<file path="src/rtl/ex_mem_pkg.sv">
// Shared types for the EX/MEM skid stage: beat payload, occupancy states,
// and the forwarding-eligibility helper.
package ex_mem_pkg;

  localparam int DATA_W = 64;
  localparam int REG_W  = 5;
  localparam int ZR_IDX = 31;

  typedef enum logic [1:0] {
    EMPTY = 2'd0,
    ONE   = 2'd1,
    FULL  = 2'd2
  } occ_e;

  typedef struct packed {
    logic [DATA_W-1:0] result;
    logic              zero;
    logic [REG_W-1:0]  rd;
    logic              reg_write;
    logic              mem_read;
    logic              mem_write;
    logic [DATA_W-1:0] store_data;
  } ex_beat_t;

  // XZR is architecturally zero, so a write to it must never be forwarded.
  function automatic logic fwd_enable(input logic valid, input logic reg_write,
                                      input logic [REG_W-1:0] rd);
    return valid & reg_write & (rd != REG_W'(ZR_IDX));
  endfunction

endpackage

</file>
<file path="src/rtl/pipe_skid_reg.sv">
// Generic two-entry valid/ready skid buffer. in_ready_o is a flop so the
// upstream handshake never sees a combinational path from out_ready_i.
module pipe_skid_reg
  import ex_mem_pkg::*;
#(
  parameter int W = 8
) (
  input  logic         clk_i,
  input  logic         reset_i,
  input  logic         flush_i,
  input  logic         in_valid_i,
  output logic         in_ready_o,
  input  logic [W-1:0] in_data_i,
  output logic         out_valid_o,
  input  logic         out_ready_i,
  output logic [W-1:0] out_data_o
);

  occ_e         occ_q, occ_d, occ_s;
  logic [W-1:0] head_q, head_d, head_s;
  logic [W-1:0] skid_q, skid_d, skid_s;
  logic         ready_q, valid_q;
  logic         accept_s, retire_s;

  assign accept_s = in_valid_i & ready_q;
  assign retire_s = valid_q & out_ready_i;

  // Occupancy and storage next state; flush drops everything not yet retired.
  always_comb begin
    occ_s  = occ_q;
    head_s = head_q;
    skid_s = skid_q;
    case (occ_q)
      EMPTY: begin
        if (accept_s) begin
          occ_s  = ONE;
          head_s = in_data_i;
        end else begin
          occ_s = EMPTY;
        end
      end
      ONE: begin
        if (accept_s && !retire_s) begin
          occ_s  = FULL;
          skid_s = in_data_i;
        end else if (accept_s && retire_s) begin
          occ_s  = ONE;
          head_s = in_data_i;
        end else if (retire_s) begin
          occ_s = EMPTY;
        end else begin
          occ_s = ONE;
        end
      end
      FULL: begin
        if (retire_s) begin
          occ_s  = ONE;
          head_s = skid_q;
        end else begin
          occ_s = FULL;
        end
      end
      default: begin
        occ_s = EMPTY;
      end
    endcase

    if (flush_i) begin
      occ_d  = EMPTY;
      head_d = head_q;
      skid_d = skid_q;
    end else begin
      occ_d  = occ_s;
      head_d = head_s;
      skid_d = skid_s;
    end
  end

  // State, payload and handshake flops.
  always_ff @(posedge clk_i) begin
    if (reset_i) begin
      occ_q   <= EMPTY;
      head_q  <= '0;
      skid_q  <= '0;
      ready_q <= 1'b1;
      valid_q <= 1'b0;
    end else begin
      occ_q   <= occ_d;
      head_q  <= head_d;
      skid_q  <= skid_d;
      ready_q <= (occ_d != FULL);
      valid_q <= (occ_d != EMPTY);
    end
  end

  assign in_ready_o  = ready_q;
  assign out_valid_o = valid_q;
  assign out_data_o  = head_q;

endmodule

</file>
<file path="src/rtl/ex_mem_skid_stage.sv">
// EX/MEM pipeline stage: elastic two-entry buffer of ALU beats, CBZ
// resolution with a registered taken pulse, and a head-of-stage forward tap.
module ex_mem_skid_stage
  import ex_mem_pkg::*;
(
  input  logic              clk_i,
  input  logic              reset_i,
  input  logic              flush_i,
  input  logic              ex_valid_i,
  output logic              ex_ready_o,
  input  logic [DATA_W-1:0] ex_result_i,
  input  logic              ex_zero_i,
  input  logic [REG_W-1:0]  ex_rd_i,
  input  logic              ex_reg_write_i,
  input  logic              ex_mem_read_i,
  input  logic              ex_mem_write_i,
  input  logic [DATA_W-1:0] ex_store_data_i,
  input  logic              ex_cbz_i,
  input  logic [DATA_W-1:0] ex_br_target_i,
  output logic              mem_valid_o,
  input  logic              mem_ready_i,
  output logic [DATA_W-1:0] mem_result_o,
  output logic              mem_zero_o,
  output logic [REG_W-1:0]  mem_rd_o,
  output logic              mem_reg_write_o,
  output logic              mem_mem_read_o,
  output logic              mem_mem_write_o,
  output logic [DATA_W-1:0] mem_store_data_o,
  output logic              br_taken_o,
  output logic [DATA_W-1:0] br_target_o,
  output logic              fwd_valid_o,
  output logic [REG_W-1:0]  fwd_rd_o,
  output logic [DATA_W-1:0] fwd_value_o
);

  ex_beat_t          beat_in_s, head_s;
  logic              accept_s;
  logic              br_taken_q, br_taken_d;
  logic [DATA_W-1:0] br_target_q, br_target_d;

  assign beat_in_s = '{result:     ex_result_i,
                       zero:       ex_zero_i,
                       rd:         ex_rd_i,
                       reg_write:  ex_reg_write_i,
                       mem_read:   ex_mem_read_i,
                       mem_write:  ex_mem_write_i,
                       store_data: ex_store_data_i};

  pipe_skid_reg #(
    .W($bits(ex_beat_t))
  ) u_skid (
    .clk_i       (clk_i),
    .reset_i     (reset_i),
    .flush_i     (flush_i),
    .in_valid_i  (ex_valid_i),
    .in_ready_o  (ex_ready_o),
    .in_data_i   (beat_in_s),
    .out_valid_o (mem_valid_o),
    .out_ready_i (mem_ready_i),
    .out_data_o  (head_s)
  );

  assign accept_s = ex_valid_i & ex_ready_o;

  // CBZ taken when the accepted beat's zero flag is set; a flushed beat never branches.
  always_comb begin
    br_taken_d  = 1'b0;
    br_target_d = br_target_q;
    if (accept_s && ex_cbz_i && ex_zero_i && !flush_i) begin
      br_taken_d  = 1'b1;
      br_target_d = ex_br_target_i;
    end else begin
      br_taken_d = 1'b0;
    end
  end

  // Branch pulse and target flops.
  always_ff @(posedge clk_i) begin
    if (reset_i) begin
      br_taken_q  <= 1'b0;
      br_target_q <= '0;
    end else begin
      br_taken_q  <= br_taken_d;
      br_target_q <= br_target_d;
    end
  end

  assign br_taken_o       = br_taken_q;
  assign br_target_o      = br_target_q;
  assign mem_result_o     = head_s.result;
  assign mem_zero_o       = head_s.zero;
  assign mem_rd_o         = head_s.rd;
  assign mem_reg_write_o  = head_s.reg_write;
  assign mem_mem_read_o   = head_s.mem_read;
  assign mem_mem_write_o  = head_s.mem_write;
  assign mem_store_data_o = head_s.store_data;

  assign fwd_valid_o = fwd_enable(mem_valid_o, head_s.reg_write, head_s.rd);
  assign fwd_rd_o    = head_s.rd;
  assign fwd_value_o = head_s.result;

endmodule

</file>
<file path="config.mk">
export PLATFORM = ihp-sg13g2
export DESIGN_NAME = ex_mem_skid_stage
export DESIGN_NICKNAME = d
export VERILOG_FILES = /design/src/rtl/ex_mem_pkg.sv /design/src/rtl/pipe_skid_reg.sv /design/src/rtl/ex_mem_skid_stage.sv
export SDC_FILE = /design/constraint.sdc
export NUM_CORES = 1
export LEC_CHECK = 0
export ABC_AREA = 0
export BUFFER_PORTS_ARGS = -buffer_cell sg13g2_buf_4
export CAP_MARGIN = 5
export CORE_UTILIZATION = 49
export CTS_CLUSTER_SIZE = 8
export DETAILED_ROUTE_END_ITERATION = 10
export PLACE_DENSITY = 0.83
export SETUP_SLACK_MARGIN = 0.3
export SLEW_MARGIN = 15
export SYNTH_ARGS = -nofsm -noshare
export SYNTH_HDL_FRONTEND = slang
export SYNTH_SLANG_ARGS = --single-unit
</file>
<file path="constraint.sdc">
create_clock -name clk_i -period 1.2 [get_ports clk_i]
set_input_delay 0.24 -clock clk_i [delete_from_list [all_inputs] [get_ports clk_i]]
set_output_delay 0.24 -clock clk_i [all_outputs]
set_load 0.005 [all_outputs]
</file>
<file path="ihp-sg13g2_excerpts/config.mk">
# From ihp-sg13g2/config.mk (excerpt)
# The design's config.mk overrides what is set with ?=.
export DONT_USE_CELLS += \
sg13g2_lgcp_1 \
sg13g2_sighold \
sg13g2_slgcp_1 \
sg13g2_dfrbp_2
export MIN_ROUTING_LAYER    ?= Metal2
export MAX_ROUTING_LAYER    ?= Metal5
</file>
<file path="ihp-sg13g2_excerpts/tech.lef">
# From ihp-sg13g2/lef/sg13g2_tech.lef (excerpt)
LAYER Metal1
  TYPE ROUTING ;
  DIRECTION HORIZONTAL ;
  PITCH 0.42 ;
  WIDTH 0.16 ;
END Metal1
LAYER Metal2
  TYPE ROUTING ;
  DIRECTION VERTICAL ;
  PITCH 0.48 ;
  WIDTH 0.20 ;
END Metal2
LAYER Metal3
  TYPE ROUTING ;
  DIRECTION HORIZONTAL ;
  PITCH 0.42 ;
  WIDTH 0.20 ;
END Metal3
LAYER Metal4
  TYPE ROUTING ;
  DIRECTION VERTICAL ;
  PITCH 0.48 ;
  WIDTH 0.20 ;
END Metal4
LAYER Metal5
  TYPE ROUTING ;
  DIRECTION HORIZONTAL ;
  PITCH 0.42 ;
  WIDTH 0.20 ;
END Metal5
# From ihp-sg13g2/lef/sg13g2_stdcell.lef (excerpt)
SITE CoreSite
  CLASS CORE ;
  SIZE 0.48 BY 3.78 ;
END CoreSite
</file>
<file path="ihp-sg13g2_excerpts/setRC.tcl">
# From ihp-sg13g2/setRC.tcl (excerpt)
# kohm/um and pF/um, for estimates until the routed wires are extracted.
set_layer_rc -layer Metal2 -resistance 2.53519E-03 -capacitance 1.69121E-04
set_layer_rc -layer Metal3 -resistance 1.54329E-03 -capacitance 1.82832E-04
set_layer_rc -layer Metal4 -resistance 6.31424E-04 -capacitance 1.66454E-04
set_layer_rc -layer Metal5 -resistance 6.84051E-04 -capacitance 8.57431E-05
set_wire_rc -signal -resistance 2.07259E-03 -capacitance 1.73072E-04
set_wire_rc -clock -resistance 2.48603E-03 -capacitance 1.44812E-04
</file>
<file path="ihp-sg13g2_excerpts/cells.lib">
/* Excerpt of the cell library that the flow read, with its values unchanged. Cells: for some kinds
   of gate, the type with the most instances after synthesis (run 1). Some cells of the worst setup
   path after synthesis (run 1) are included. Delay tables are given for some arcs of that path, cut
   to the rows and columns near its slews and loads. Of an arc's conditions, only those that set its
   delay on the path are kept. The other tables are samples, cut to their first index points.
   Everything else is left out. */
/* ihp-sg13g2/lib/sg13g2_stdcell_typ_1p20V_25C.lib */
library (sg13g2_stdcell_typ_1p20V_25C) {
  delay_model : table_lookup;
  capacitive_load_unit (1,pf);
  leakage_power_unit : "1pW";
  time_unit : "1ns";
  voltage_unit : "1V";
  input_threshold_pct_fall : 50;
  input_threshold_pct_rise : 50;
  nom_temperature : 25;
  nom_voltage : 1.2;
  output_threshold_pct_fall : 50;
  output_threshold_pct_rise : 50;
  slew_lower_threshold_pct_fall : 20;
  slew_lower_threshold_pct_rise : 20;
  slew_upper_threshold_pct_fall : 80;
  slew_upper_threshold_pct_rise : 80;
  operating_conditions (sg13g2_stdcell_typ_1p20V_25C) {
    process : 1;
    temperature : 25;
    voltage : 1.2;
  }
  power_lut_template (POWER_7x7ds1) {
    variable_1 : input_transition_time;
    variable_2 : total_output_net_capacitance;
  }
  lu_table_template (TIMING_DELAY_7x7ds1) {
    variable_1 : input_net_transition;
    variable_2 : total_output_net_capacitance;
  }
  power_lut_template (passive_POWER_7x1ds1) {
    variable_1 : input_transition_time;
  }
  cell (sg13g2_a21oi_1) {
    area : 9.072;
    cell_leakage_power : 114.477;
    pin (Y) {
      direction : "output";
      function : "!((A1*A2)+B1)";
    }
    pin (A1) {
      direction : "input";
      capacitance : 0.00301392;
    }
    pin (A2) {
      direction : "input";
      capacitance : 0.00304949;
    }
    pin (B1) {
      direction : "input";
      capacitance : 0.00287829;
    }
  }
  cell (sg13g2_a22oi_1) {
    area : 10.8486;
    pin (Y) {
      direction : "output";
      function : "!((A1*A2)+(B1*B2))";
      timing () {
        related_pin : "A1";
        timing_sense : negative_unate;
        timing_type : combinational;
        when : "(A2 * B1)";
        cell_rise (TIMING_DELAY_7x7ds1) {
          index_1 ("0.0186, 0.0966");
          index_2 ("0.001, 0.0234");
          values ( \
            "0.0540753, 0.18555", \
            "0.082028, 0.218856" \
          );
        }
      }
    }
    pin (A1) {
      direction : "input";
      capacitance : 0.00310361;
    }
    pin (A2) {
      direction : "input";
      capacitance : 0.00309569;
    }
    pin (B1) {
      direction : "input";
      capacitance : 0.00303787;
    }
    pin (B2) {
      direction : "input";
      capacitance : 0.00301539;
    }
  }
  cell (sg13g2_and2_1) {
    area : 9.072;
    pin (X) {
      direction : "output";
      function : "(A*B)";
      timing () {
        related_pin : "B";
        timing_sense : positive_unate;
        timing_type : combinational;
        cell_fall (TIMING_DELAY_7x7ds1) {
          index_1 ("0.0186, 0.0966");
          index_2 ("0.001, 0.0234");
          values ( \
            "0.0614448, 0.117965", \
            "0.0973659, 0.155017" \
          );
        }
      }
    }
    pin (A) {
      direction : "input";
      capacitance : 0.00254256;
    }
    pin (B) {
      direction : "input";
      capacitance : 0.00253612;
    }
  }
  cell (sg13g2_buf_4) {
    area : 14.5152;
    pin (X) {
      direction : "output";
      function : "A";
      timing () {
        related_pin : "A";
        timing_sense : positive_unate;
        timing_type : combinational;
        cell_fall (TIMING_DELAY_7x7ds1) {
          index_1 ("0.0186, 0.0966");
          index_2 ("0.001, 0.0936");
          values ( \
            "0.0624446, 0.126646", \
            "0.0998451, 0.165055" \
          );
        }
      }
    }
    pin (A) {
      direction : "input";
      capacitance : 0.00370215;
    }
  }
  cell (sg13g2_dfrbpq_1) {
    area : 48.9888;
    cell_leakage_power : 510.516;
    pin (Q) {
      direction : "output";
      function : "IQ";
    }
    pin (CLK) {
      direction : "input";
      capacitance : 0.00276968;
      internal_power () {
        rise_power (passive_POWER_7x1ds1) {
          index_1 ("0.0186, 0.0966, 0.174");
          values ( \
            "0.0110468, 0.0106605, 0.0106869" \
          );
        }
      }
    }
    pin (D) {
      direction : "input";
      capacitance : 0.00141962;
    }
    pin (RESET_B) {
      direction : "input";
      capacitance : 0.00508666;
    }
    ff (IQ,IQN) {
      clear : "RESET_B'";
      clocked_on : "CLK";
      next_state : "D";
    }
  }
  cell (sg13g2_nand2_1) {
    area : 7.2576;
    cell_leakage_power : 81.2456;
    pin (Y) {
      direction : "output";
      function : "!(A*B)";
      internal_power () {
        related_pin : "B";
        rise_power (POWER_7x7ds1) {
          index_1 ("0.0186, 0.0966");
          index_2 ("0.001, 0.0234");
          values ( \
            "0.00191815, 0.00206323", \
            "0.00176814, 0.00192937" \
          );
        }
      }
    }
    pin (A) {
      direction : "input";
      capacitance : 0.00288593;
    }
    pin (B) {
      direction : "input";
      capacitance : 0.00297812;
    }
  }
  cell (sg13g2_nand2b_2) {
    area : 14.5152;
    pin (Y) {
      direction : "output";
      function : "!(!A_N*B)";
      timing () {
        related_pin : "A_N";
        timing_sense : positive_unate;
        timing_type : combinational;
        cell_fall (TIMING_DELAY_7x7ds1) {
          index_1 ("0.0186, 0.0966");
          index_2 ("0.001, 0.0468");
          values ( \
            "0.0842136, 0.188233", \
            "0.122387, 0.226631" \
          );
        }
      }
    }
    pin (A_N) {
      direction : "input";
      capacitance : 0.00219968;
    }
    pin (B) {
      direction : "input";
      capacitance : 0.00561566;
    }
  }
}
</file>
Cells and area after synthesis (run 1), for the excerpt's cell types:

Instances and area
* nand2_1: count 669, area of all instances 4855.3 um^2
* dfrbpq_1: count 343, area of all instances 16803.2 um^2
* a21oi_1: count 341, area of all instances 3093.6 um^2
* buf_4: count 22, area of all instances 319.3 um^2
* and2_1: count 2, area of all instances 18.1 um^2
* nand2b_2: count 1, area of all instances 14.5 um^2
* a22oi_1: count 1, area of all instances 10.8 um^2
* other types (20): count 502, area of all instances 6315.9 um^2
* all cells: count 1881, area of all instances 31430.8 um^2

Cell delays on the worst setup path before layout (run 1):

OpenSTA, ideal clock, no wires.

* path type: input-to-reg
* input arrival: 0.2400 ns

Arc by arc
* and2_1: pins B -> X, transitions fall -> fall, slew at the input 0.0000 ns, fanout 1, load 0.0036 pF, arc delay 0.0593 ns, output arrival 0.2993 ns
* buf_4: pins A -> X, transitions fall -> fall, slew at the input 0.0229 ns, fanout 6, load 0.0187 pF, arc delay 0.0767 ns, output arrival 0.3760 ns
* nand2b_2: pins A_N -> Y, transitions fall -> fall, slew at the input 0.0294 ns, fanout 3, load 0.0109 pF, arc delay 0.1120 ns, output arrival 0.4880 ns
* a22oi_1: pins A1 -> Y, transitions fall -> rise, slew at the input 0.0529 ns, fanout 1, load 0.0039 pF, arc delay 0.0834 ns, output arrival 0.5714 ns
* buf_4: pins A -> X, transitions rise -> rise, slew at the input 0.0732 ns, fanout 2, load 0.0347 pF, arc delay 0.1278 ns, output arrival 0.6992 ns
* buf_16: pins A -> X, transitions rise -> rise, slew at the input 0.0528 ns, fanout 10, load 0.1734 pF, arc delay 0.1068 ns, output arrival 0.8061 ns
* buf_16: pins A -> X, transitions rise -> rise, slew at the input 0.0574 ns, fanout 10, load 0.0510 pF, arc delay 0.0847 ns, output arrival 0.8908 ns
* mux2_1: pins S -> X, transitions rise -> fall, slew at the input 0.0283 ns, fanout 1, load 0.0014 pF, arc delay 0.1440 ns, output arrival 1.0348 ns

* arrival time: 1.0348 ns
* required time: 1.0782 ns
* slack: 0.0434 ns

==> insert_results.sql, run 1 <==
INSERT INTO impl_metrics (metric_group, metric, value, unit) VALUES
('status', 'outcome', 'complete, but fails checks', ''),
('status', 'violations', 'negative setup slack', ''),
('sta', 'drv_fanout', '0', ''),
('setup_path', 'crit_path_start', 'u_skid.occ_q[1]', ''),
('setup_path', 'critical-path-max-stage-delay', '0.19', 'ns'),
('floorplan', 'fp.dieArea', '83100', 'um^2'),
('finish', 'layout.cells.non_filler', '2886', ''),
('setup_path', 'critical-path-top-delay-family', 'buffers and inverters', ''),
('synth', 'synth-seq-cells', '343', ''),
('synth', 'synth_top_cell_by_area', 'dfrbpq_1', ''),
('detailed_routing', 'routed.top_layer', 'Metal5', ''),
('global_routing', 'remaining_overflow_grt', '0', ''),
('synth', 'synth.area.top_cells', 'dfrbpq_1 (53%), nand2_1 (15%), a21oi_1 (9.8%), mux2_1 (7.9%), nor2b_1 (4.0%)', ''),
('finish', 'antenna_cell_count', '0', ''),
('placement', 'port_buffers', '480', ''),
('pwr', 'power_density', '576.1', 'nW/um^2'),
('synth', 'synth_largest_type_area_fraction', '0.5346', ''),
('clock_network', 'clock_tree.root_cell', 'buf_8', ''),
('finish', 'nets', '3089', ''),
('setup_path', 'critical-path-top-cell-by-count', 'buf_8', ''),
('sta', 'report.final.slew_viol_count', '0', ''),
('sta', 'report.final.setup_viol', '70', ''),
('setup_path', 'reg2reg_depth', '8', ''),
('clock_network', 'clk_transition_reported_paths', '0.03', 'ns'),
('detailed_routing', 'routedLengthmetal2', '47840', 'um'),
('sta', 'slew_headroom', '0.8901', ''),
('synth', 'syn-instance-count', '1881', ''),
('setup_path', 'start_of_the_worst_register_to_register_path', 'u_skid.occ_q[1]', ''),
('global_routing', 'largest_net_degree_at_the_start_of_global_routing', '9', ''),
('setup_path', 'cp.arrival', '1.43', 'ns'),
('synth', 'synth_sequential_area_ratio', '0.5346', ''),
('sta', 'period_needed', '1.224', 'ns'),
('clock_network', 'post_cts_hold_buffer_count', '0', ''),
('sta', 'final.hold.worst_slack', '0.08330', 'ns'),
('setup_path', 'element_type_at_the_critical_path_end', 'register', ''),
('global_routing', 'global_route_wire_length_before_repair', '123100', 'um'),
('floorplan', 'placeableCoreArea', '63110', 'um^2'),
('detailed_routing', 'post-route-drc-count', '0', ''),
('global_routing', 'track_usage', '0.1250', ''),
('job', 'max_cap_viols', '0', ''),
('setup_path', 'crit_path_start_kind', 'register', ''),
('setup_path', 'r2r_setup_slack', '-0.02', 'ns'),
('min_path', 'min-delay-path-class', 'primary input to register', ''),
('placement', 'placed_wire_length_estimate_after_detailed_placement', '61740', 'um'),
('detailed_routing', 'ant_nets', '0', ''),
('sta', 'worstMarginPinSlew', '0.2757', 'ns'),
('finish', 'layout-area-overhead-vs-synth', '58.14', '%'),
('detailed_routing', 'initialDrtViolationCount', '1003', ''),
('setup_path', 'timing.critical_path.depth', '8', ''),
('synth', 'synth.yosys.warnings', '1', ''),
('clock_network', 'ctsLongestPathBuffers', '3', ''),
('floorplan', 'die_x', '288.3', 'um'),
('detailed_routing', 'wl_metal4', '3106', 'um'),
('sta', 'postLayoutSetupSlackWorst', '-0.02371', 'ns'),
('sta', 'rsz0062_at_grt', 'true', ''),
('clock_network', 'numCtsBuffers', '52', ''),
('sta', 'maxClockFrequency', '817.2', 'MHz'),
('clock_network', 'cts-htree-levels', '3', ''),
('setup_path', 'critical_path.cell_chain', 'nand3b_1 > buf_4 > nor2_2 > a22oi_1 > buf_8 > buf_2 > buf_8 > mux2_1', ''),
('global_routing', 'number_of_global_route_vias_before_repair', '16443', ''),
('detailed_routing', 'detail_route.wirelength', '87050', 'um'),
('floorplan', 'start_util', '0.4980', ''),
('floorplan', 'floorplan.rows', '66', ''),
('synth', 'postSynthAreaPerCell', '16.71', 'um^2'),
('setup_path', 'criticalPathCategory', 'register to register', ''),
('setup_path', 'setup.worst_path.end', 'u_skid.out_data_o[67]', ''),
('clock_network', 'cts_tree', 'done', ''),
('setup_path', 'critical-path-slowest-cell', 'a22oi_1', ''),
('finish', 'post_route_cells_drive_above_1_share', '0.4207', ''),
('floorplan', 'num_io_pins', '481', ''),
('detailed_routing', 'via_per_inst', '5.630', '');
==> synthesized netlist by cell type <==
cell and count:
a21o_1 1, a21oi_1 341, a22oi_1 1, and2_1 2, and4_1 2, buf_1 126
buf_16 12, buf_2 41, buf_4 22, buf_8 18, dfrbpq_1 343, inv_1 2
mux2_1 137, mux2_2 1, nand2_1 669, nand2_2 10, nand2b_1 2, nand2b_2 1
nand3b_1 1, nand4_1 1, nor2_1 4, nor2b_1 139, nor4_2 1, o21ai_1 1
or2_1 1, or4_1 1, tiehi 1
==> layer usage <==
layer | GRT usage | up-vias
Metal3 | 0.1893 | 513
Metal4 | 0.002765 | 4
Metal5 | 0 | -
Metal2 | 0.3221 | 7718
Metal1 | - | 8014
==> where the power goes <==
group / switching [mW] / internal, mW
clock: 3.45 / 6.33
combinational: 1.16 / 1.61
sequential: 0.169 / 15.9
total: 4.78 / 23.9
==> what timing repair did <==
| action | CTS | global route |
|---|---|---|
| endpoints found under the hold margin | 0 | 0 |
| gates cloned | 0 | 0 |
| setup buffers | 30 | 14 |
| gates resized for setup | 329 | 151 |
| setup endpoints to repair | 466 | 560 |
| pin swaps | 101 | 50 |
==> cells by family after synthesis <==
family	share of synthesized area
buffers and inverters	0.08226
muxes	0.07972
DFF	0.5346
and+or+nand+nor	0.2037
AOI/OAI and AO/OA	0.09946
other	0.0002309
==> cells in the final DEF (no fill, tap or decap), drive strengths merged <==
cell / synthesis / final
a21o: 1 / 1
a21oi: 341 / 341
a22oi: 1 / 1
and2: 2 / 2
and4: 2 / 2
buf: 219 / 881
dfrbpq: 343 / 343
inv: 2 / 3
mux2: 138 / 138
nand2: 679 / 679
nand2b: 3 / 3
nand3b: 1 / 1
nand4: 1 / 1
nor2: 4 / 4
nor2b: 139 / 139
nor4: 1 / 1
o21ai: 1 / 1
or2: 1 / 1
or4: 1 / 1
tiehi: 1 / 343
==> flip-flops by register name, summed over array words and instances (netlist names) <==
name / count
u_skid.in_ready_o: 1
br_target_o: 64
u_skid.out_data_o: 137
br_taken_o: 1
u_skid.occ_q: 2
u_skid.skid_q: 137
u_skid.out_valid_o: 1
==> worst register-to-register path: stages, from the launching register on <==
cell and delay [ns]:
dfrbpq_1 0.18, nand3b_1 0.08, buf_4 0.11, nor2_2 0.03
a22oi_1 0.19, buf_8 0.16, buf_2 0.10, buf_8 0.09
mux2_1 0.17
==> worst min-delay path by stage <==
stage	from	endpoint	slack (ns)
finish	ex_result_i[13]	u_skid.skid_q[86]	0.08
global route	ex_result_i[14]	u_skid.skid_q[87]	0.04
CTS	ex_result_i[6]	u_skid.skid_q[79]	0.04
detailed placement	u_skid.skid_q[53]	u_skid.skid_q[53]	0.29
global placement	u_skid.skid_q[47]	u_skid.skid_q[47]	0.28
floorplan	u_skid.skid_q[101]	u_skid.skid_q[101]	0.28
==> area by class of cell <==
class / instances / area [um^2]
sequential: 343 / 16810
multi-input combinational: 1316 / 13900
inverter: 2 / 10.89
fill: 2121 / 13400
timing repair buffer: 824 / 14090
tie: 343 / 2489
clock buffer: 57 / 2390
clock inverter: 1 / 5.443
==> per-stage QoR <==
stage / util / cell area (um^2) / setup slack (ns) / total power, mW
floorplan: - / 35430 / 0.04360 / 17.28
global placement: 0.6794 / 42870 / -0.1277 / 18.41
detailed placement: 0.6798 / 42900 / -0.2375 / 18.47
CTS: 0.7677 / 48450 / -0.005430 / 28.37
global route: 0.7876 / 49710 / -0.09375 / 29.23
finish: 0.7876 / 49710 / -0.02371 / 28.64
(Power assumes the default switching activity.)
==> run 2, diff against run 1 <==
Settings changed: ABC_AREA 0 to 1, CORE_UTILIZATION 49 to 50.
==> insert_results.sql, run 2 <==
INSERT INTO impl_metrics (metric_group, metric, value, unit) VALUES
('status', 'outcome', 'complete, but fails checks', ''),
('status', 'violations', 'negative setup slack', ''),
('sta', 'final_min_period_over_clock_period', '1.061', ''),
('sta', 'report.final.setup_viol', '12', ''),
('global_routing', 'initial_antenna_violation_count', '0', ''),
('sta', 'worstMarginPinSlew', '0.2935', 'ns'),
('global_routing', 'remaining_overflow_grt', '0', ''),
('clock_network', 'post_cts_hold_buffer_count', '0', ''),
('finish', 'post_route_cells_drive_above_1_share', '0.5888', ''),
('sta', 'report.final.slew_viol_count', '0', ''),
('pwr', 'power.sequential.fraction', '0.529', ''),
('pwr', 'switching_share', '0.1933', ''),
('detailed_routing', 'detailroute.via_count', '19143', ''),
('detailed_routing', 'routedLengthmetal2', '60980', 'um'),
('floorplan', 'fp.dieArea', '90100', 'um^2'),
('synth', 'synth-seq-cells', '343', ''),
('clock_network', 'clk_transition_reported_paths', '0.03', 'ns'),
('detailed_routing', 'via_per_inst', '5.879', ''),
('setup_path', 'cp.arrival', '1.48', 'ns'),
('placement', 'placed_wire_length_estimate_after_detailed_placement', '64250', 'um'),
('detailed_routing', 'post-route-drc-count', '0', ''),
('global_routing', 'track_usage', '0.1250', ''),
('floorplan', 'start_util', '0.5096', ''),
('detailed_routing', 'wl_metal4', '10030', 'um'),
('finish', 'layout-area-overhead-vs-synth', '61.28', '%'),
('placement', 'postPlaceCellArea', '45150', 'um^2'),
('global_routing', 'global_route_wire_length_before_repair', '130700', 'um'),
('sta', 'drv_fanout', '0', ''),
('clock_network', 'insertion_delay', '0.35', 'ns'),
('finish', 'finalInstanceArea', '56700', 'um^2'),
('clock_network', 'cts-htree-levels', '3', ''),
('finish', 'antenna_cell_count', '0', ''),
('placement', 'gpl.final_weighted_congestion', '0.5687', ''),
('detailed_routing', 'ant_nets', '0', ''),
('clock_network', 'clock_tree.root_cell', 'buf_8', ''),
('finish', 'mostFrequentLayoutCells', 'nand2_2 (394), tiehi (343), buf_4 (304)', ''),
('setup_path', 'crit_path_start_kind', 'register', ''),
('synth', 'synth_top_cell_by_area', 'dfrbpq_1', ''),
('floorplan', 'num_io_pins', '481', ''),
('pwr', 'p_leak', '1564', 'nW'),
('global_routing', 'number_of_global_route_vias_before_repair', '17078', ''),
('detailed_routing', 'routedWlPerCell', '34.69', 'um'),
('floorplan', 'die_x', '300.2', 'um'),
('detailed_routing', 'detail_route.first_pass.iterations', '5', ''),
('synth', 'yosys.cell_count.top_type', 'dfrbpq_1', ''),
('synth', 'postSynthAreaPerCell', '16.32', 'um^2'),
('pwr', 'p_comb_frac', '0.153', ''),
('detailed_routing', 'initialDrtViolationCount', '1802', ''),
('synth', 'syn-instance-count', '2154', ''),
('min_path', 'min-delay-path-class', 'primary input to register', ''),
('synth', 'ys_types', '24', ''),
('pwr', 'power_density', '555.2', 'nW/um^2'),
('synth', 'synth.cell_area', '35160', 'um^2'),
('floorplan', 'dieHeight', '300.2', 'um'),
('sta', 'maxClockFrequency', '785.5', 'MHz'),
('floorplan', 'tap_cells', '0', ''),
('finish', 'nets', '3459', ''),
('setup_path', 'crit_fanout', '8', ''),
('placement', 'port_buffers', '480', ''),
('sta', 'timing.final.hold_violations', '0', ''),
('sta', 'slew_headroom', '0.8829', ''),
('sta', 'postLayoutSetupSlackWorst', '-0.07313', 'ns'),
('detailed_routing', 'metal3_wirelength', '41860', 'um'),
('synth', 'synth.area.top_cells', 'dfrbpq_1 (48%), nand2_2 (10%), nor2_1 (5.7%), nor3_2 (5.6%), a21oi_1 (5.2%)', ''),
('synth', 'synth_ff_type', 'dfrbpq_1', ''),
('job', 'max_cap_viols', '0', ''),
('synth', 'synth_sequential_area_ratio', '0.4780', ''),
('pwr', 'power.ir.vdd_worst', '17070', 'uV'),
('floorplan', 'floorplan.rows', '69', ''),
('sta', 'rsz0062_at_grt', 'true', ''),
('setup_path', 'element_type_at_the_critical_path_end', 'register', ''),
('clock_network', 'tritoncts_num_sinks', '343', ''),
('finish', 'mostFrequentLayoutCell', 'nand2_2', ''),
('detailed_routing', 'detail_route.wirelength', '112900', 'um'),
('floorplan', 'placeableCoreArea', '68980', 'um^2'),
('synth', 'yosys-top-cells-count', 'dfrbpq_1 (343), nand2_2 (337), nor2_1 (277), inv_1 (204), a21oi_1 (203)', ''),
('sta', 'skew_final', '0.01714', 'ns'),
('setup_path', 'cp.required', '1.40', 'ns'),
('finish', 'layout.filler_cells', '2006', ''),
('clock_network', 'ctsLongestPathBuffers', '3', ''),
('synth', 'synth.yosys.warnings', '1', ''),
('pwr', 'power.switching', '6.085', 'mW'),
('clock_network', 'numCtsBuffers', '52', ''),
('synth', 'synth_largest_type_area_fraction', '0.4780', ''),
('sta', 'setup_tns', '-0.2888', 'ns'),
('sta', 'period_needed', '1.273', 'ns'),
('setup_path', 'criticalPathCategory', 'register to register', ''),
('pwr', 'clockPowerShare', '0.319', ''),
('global_routing', 'largest_net_degree_at_the_start_of_global_routing', '9', ''),
('pwr', 'internal_power', '25.39', 'mW'),
('clock_network', 'cts_tree', 'done', '');
run 2: changes by cell type after synthesis, sizes merged, moves of 2 or more:
cell    delta
nand2b     -2
and2       -2
o21ai     +64
nand2    -256
and4       -2
nor3     +138
a21oi    -137
nand3      +2
buf        -5
nor2     +276
nor2b    +135
mux2     -138
inv      +206
run 2: kinds of logic after synthesis:
kind of cell,Yosys count,synth area share
other,1,0.0002064
and+or+nand+nor,1119,0.3258
DFF,343,0.4780
buffers and inverters,422,0.1264
AOI/OAI and AO/OA,269,0.06957
run 2: path summary, 6_finish.rpt:
| check | slack (ns) | to | cells past startpoint | from |
|---|---|---|---|---|
| max | -0.07 | br_target_o[48] | 9 | u_skid.in_ready_o |
| min | 0.08 | u_skid.skid_q[75] | 3 | ex_result_i[2] |
| max reg2reg | -0.07 | br_target_o[48] | 9 | u_skid.in_ready_o |
| min reg2reg | 0.30 | br_target_o[37] | 2 | br_target_o[37] |
run 2: what timing repair did:
action                     4_1_cts  5_1_grt
pin swaps                       49       64
setup buffers                   45      108
gates resized for setup        370      638
cloned                           0        0
setup endpoints to repair      521      615
run 2: critical path, stage by stage (launching register included):
cell	delay, ns
dfrbpq_2	0.19
nand2_2	0.06
nor2_2	0.09
buf_2	0.11
nand2b_1	0.09
buf_8	0.13
buf_16	0.10
buf_16	0.08
o21ai_1	0.18
a21oi_1	0.09
run 2: power by group through the flow:
stage          Clock (mW)  Sequential, mW  Combinational, mW
2_1_floorplan           0            16.4               1.87
5_1_grt              10.4            16.7               5.05
6_report             10.0            16.6               4.81
3_3_place_gp            0            16.5               3.17
4_1_cts              9.87            16.4               3.73
3_5_place_dp            0            16.5               3.23
run 2: per-stage QoR:
| stage | util | hold WS, ns | worst slack (ns) | power, mW | cells |
|---|---|---|---|---|---|
| after global placement | 0.6540 | 0.2777 | -0.03813 | 19.68 | 3041 |
| after floorplan | - | 0.2728 | 0.2501 | 18.31 | 2496 |
| after detailed placement | 0.6545 | 0.2804 | -0.1400 | 19.77 | 3045 |
| after CTS | 0.7462 | 0.05256 | 0.06240 | 30.02 | 3148 |
| after global routing | 0.8220 | 0.03363 | -0.1429 | 32.13 | 3256 |
| final | 0.8220 | 0.07608 | -0.07313 | 31.48 | 3256 |
run 2: area by class of cell:
cell class / instances / area, um^2 / area share
sequential: 343 / 17070 / 0.3011
tie: 343 / 2489 / 0.04390
timing repair buffer: 916 / 18200 / 0.3210
inverter: 208 / 1165 / 0.02054
multi-input combinational: 1388 / 15380 / 0.2712
clock buffer: 57 / 2390 / 0.04214
clock inverter: 1 / 5.443 / 0.00009600
run 2: routing by layer:
layer / up-vias / part of all wire / GRT usage
Metal1: 8746 / - / -
Metal2: 9178 / 0.54 / 0.3277
Metal3: 1199 / 0.37 / 0.1822
Metal4: 20 / 0.089 / 0.004917
Metal5: - / 0.00066 / 0
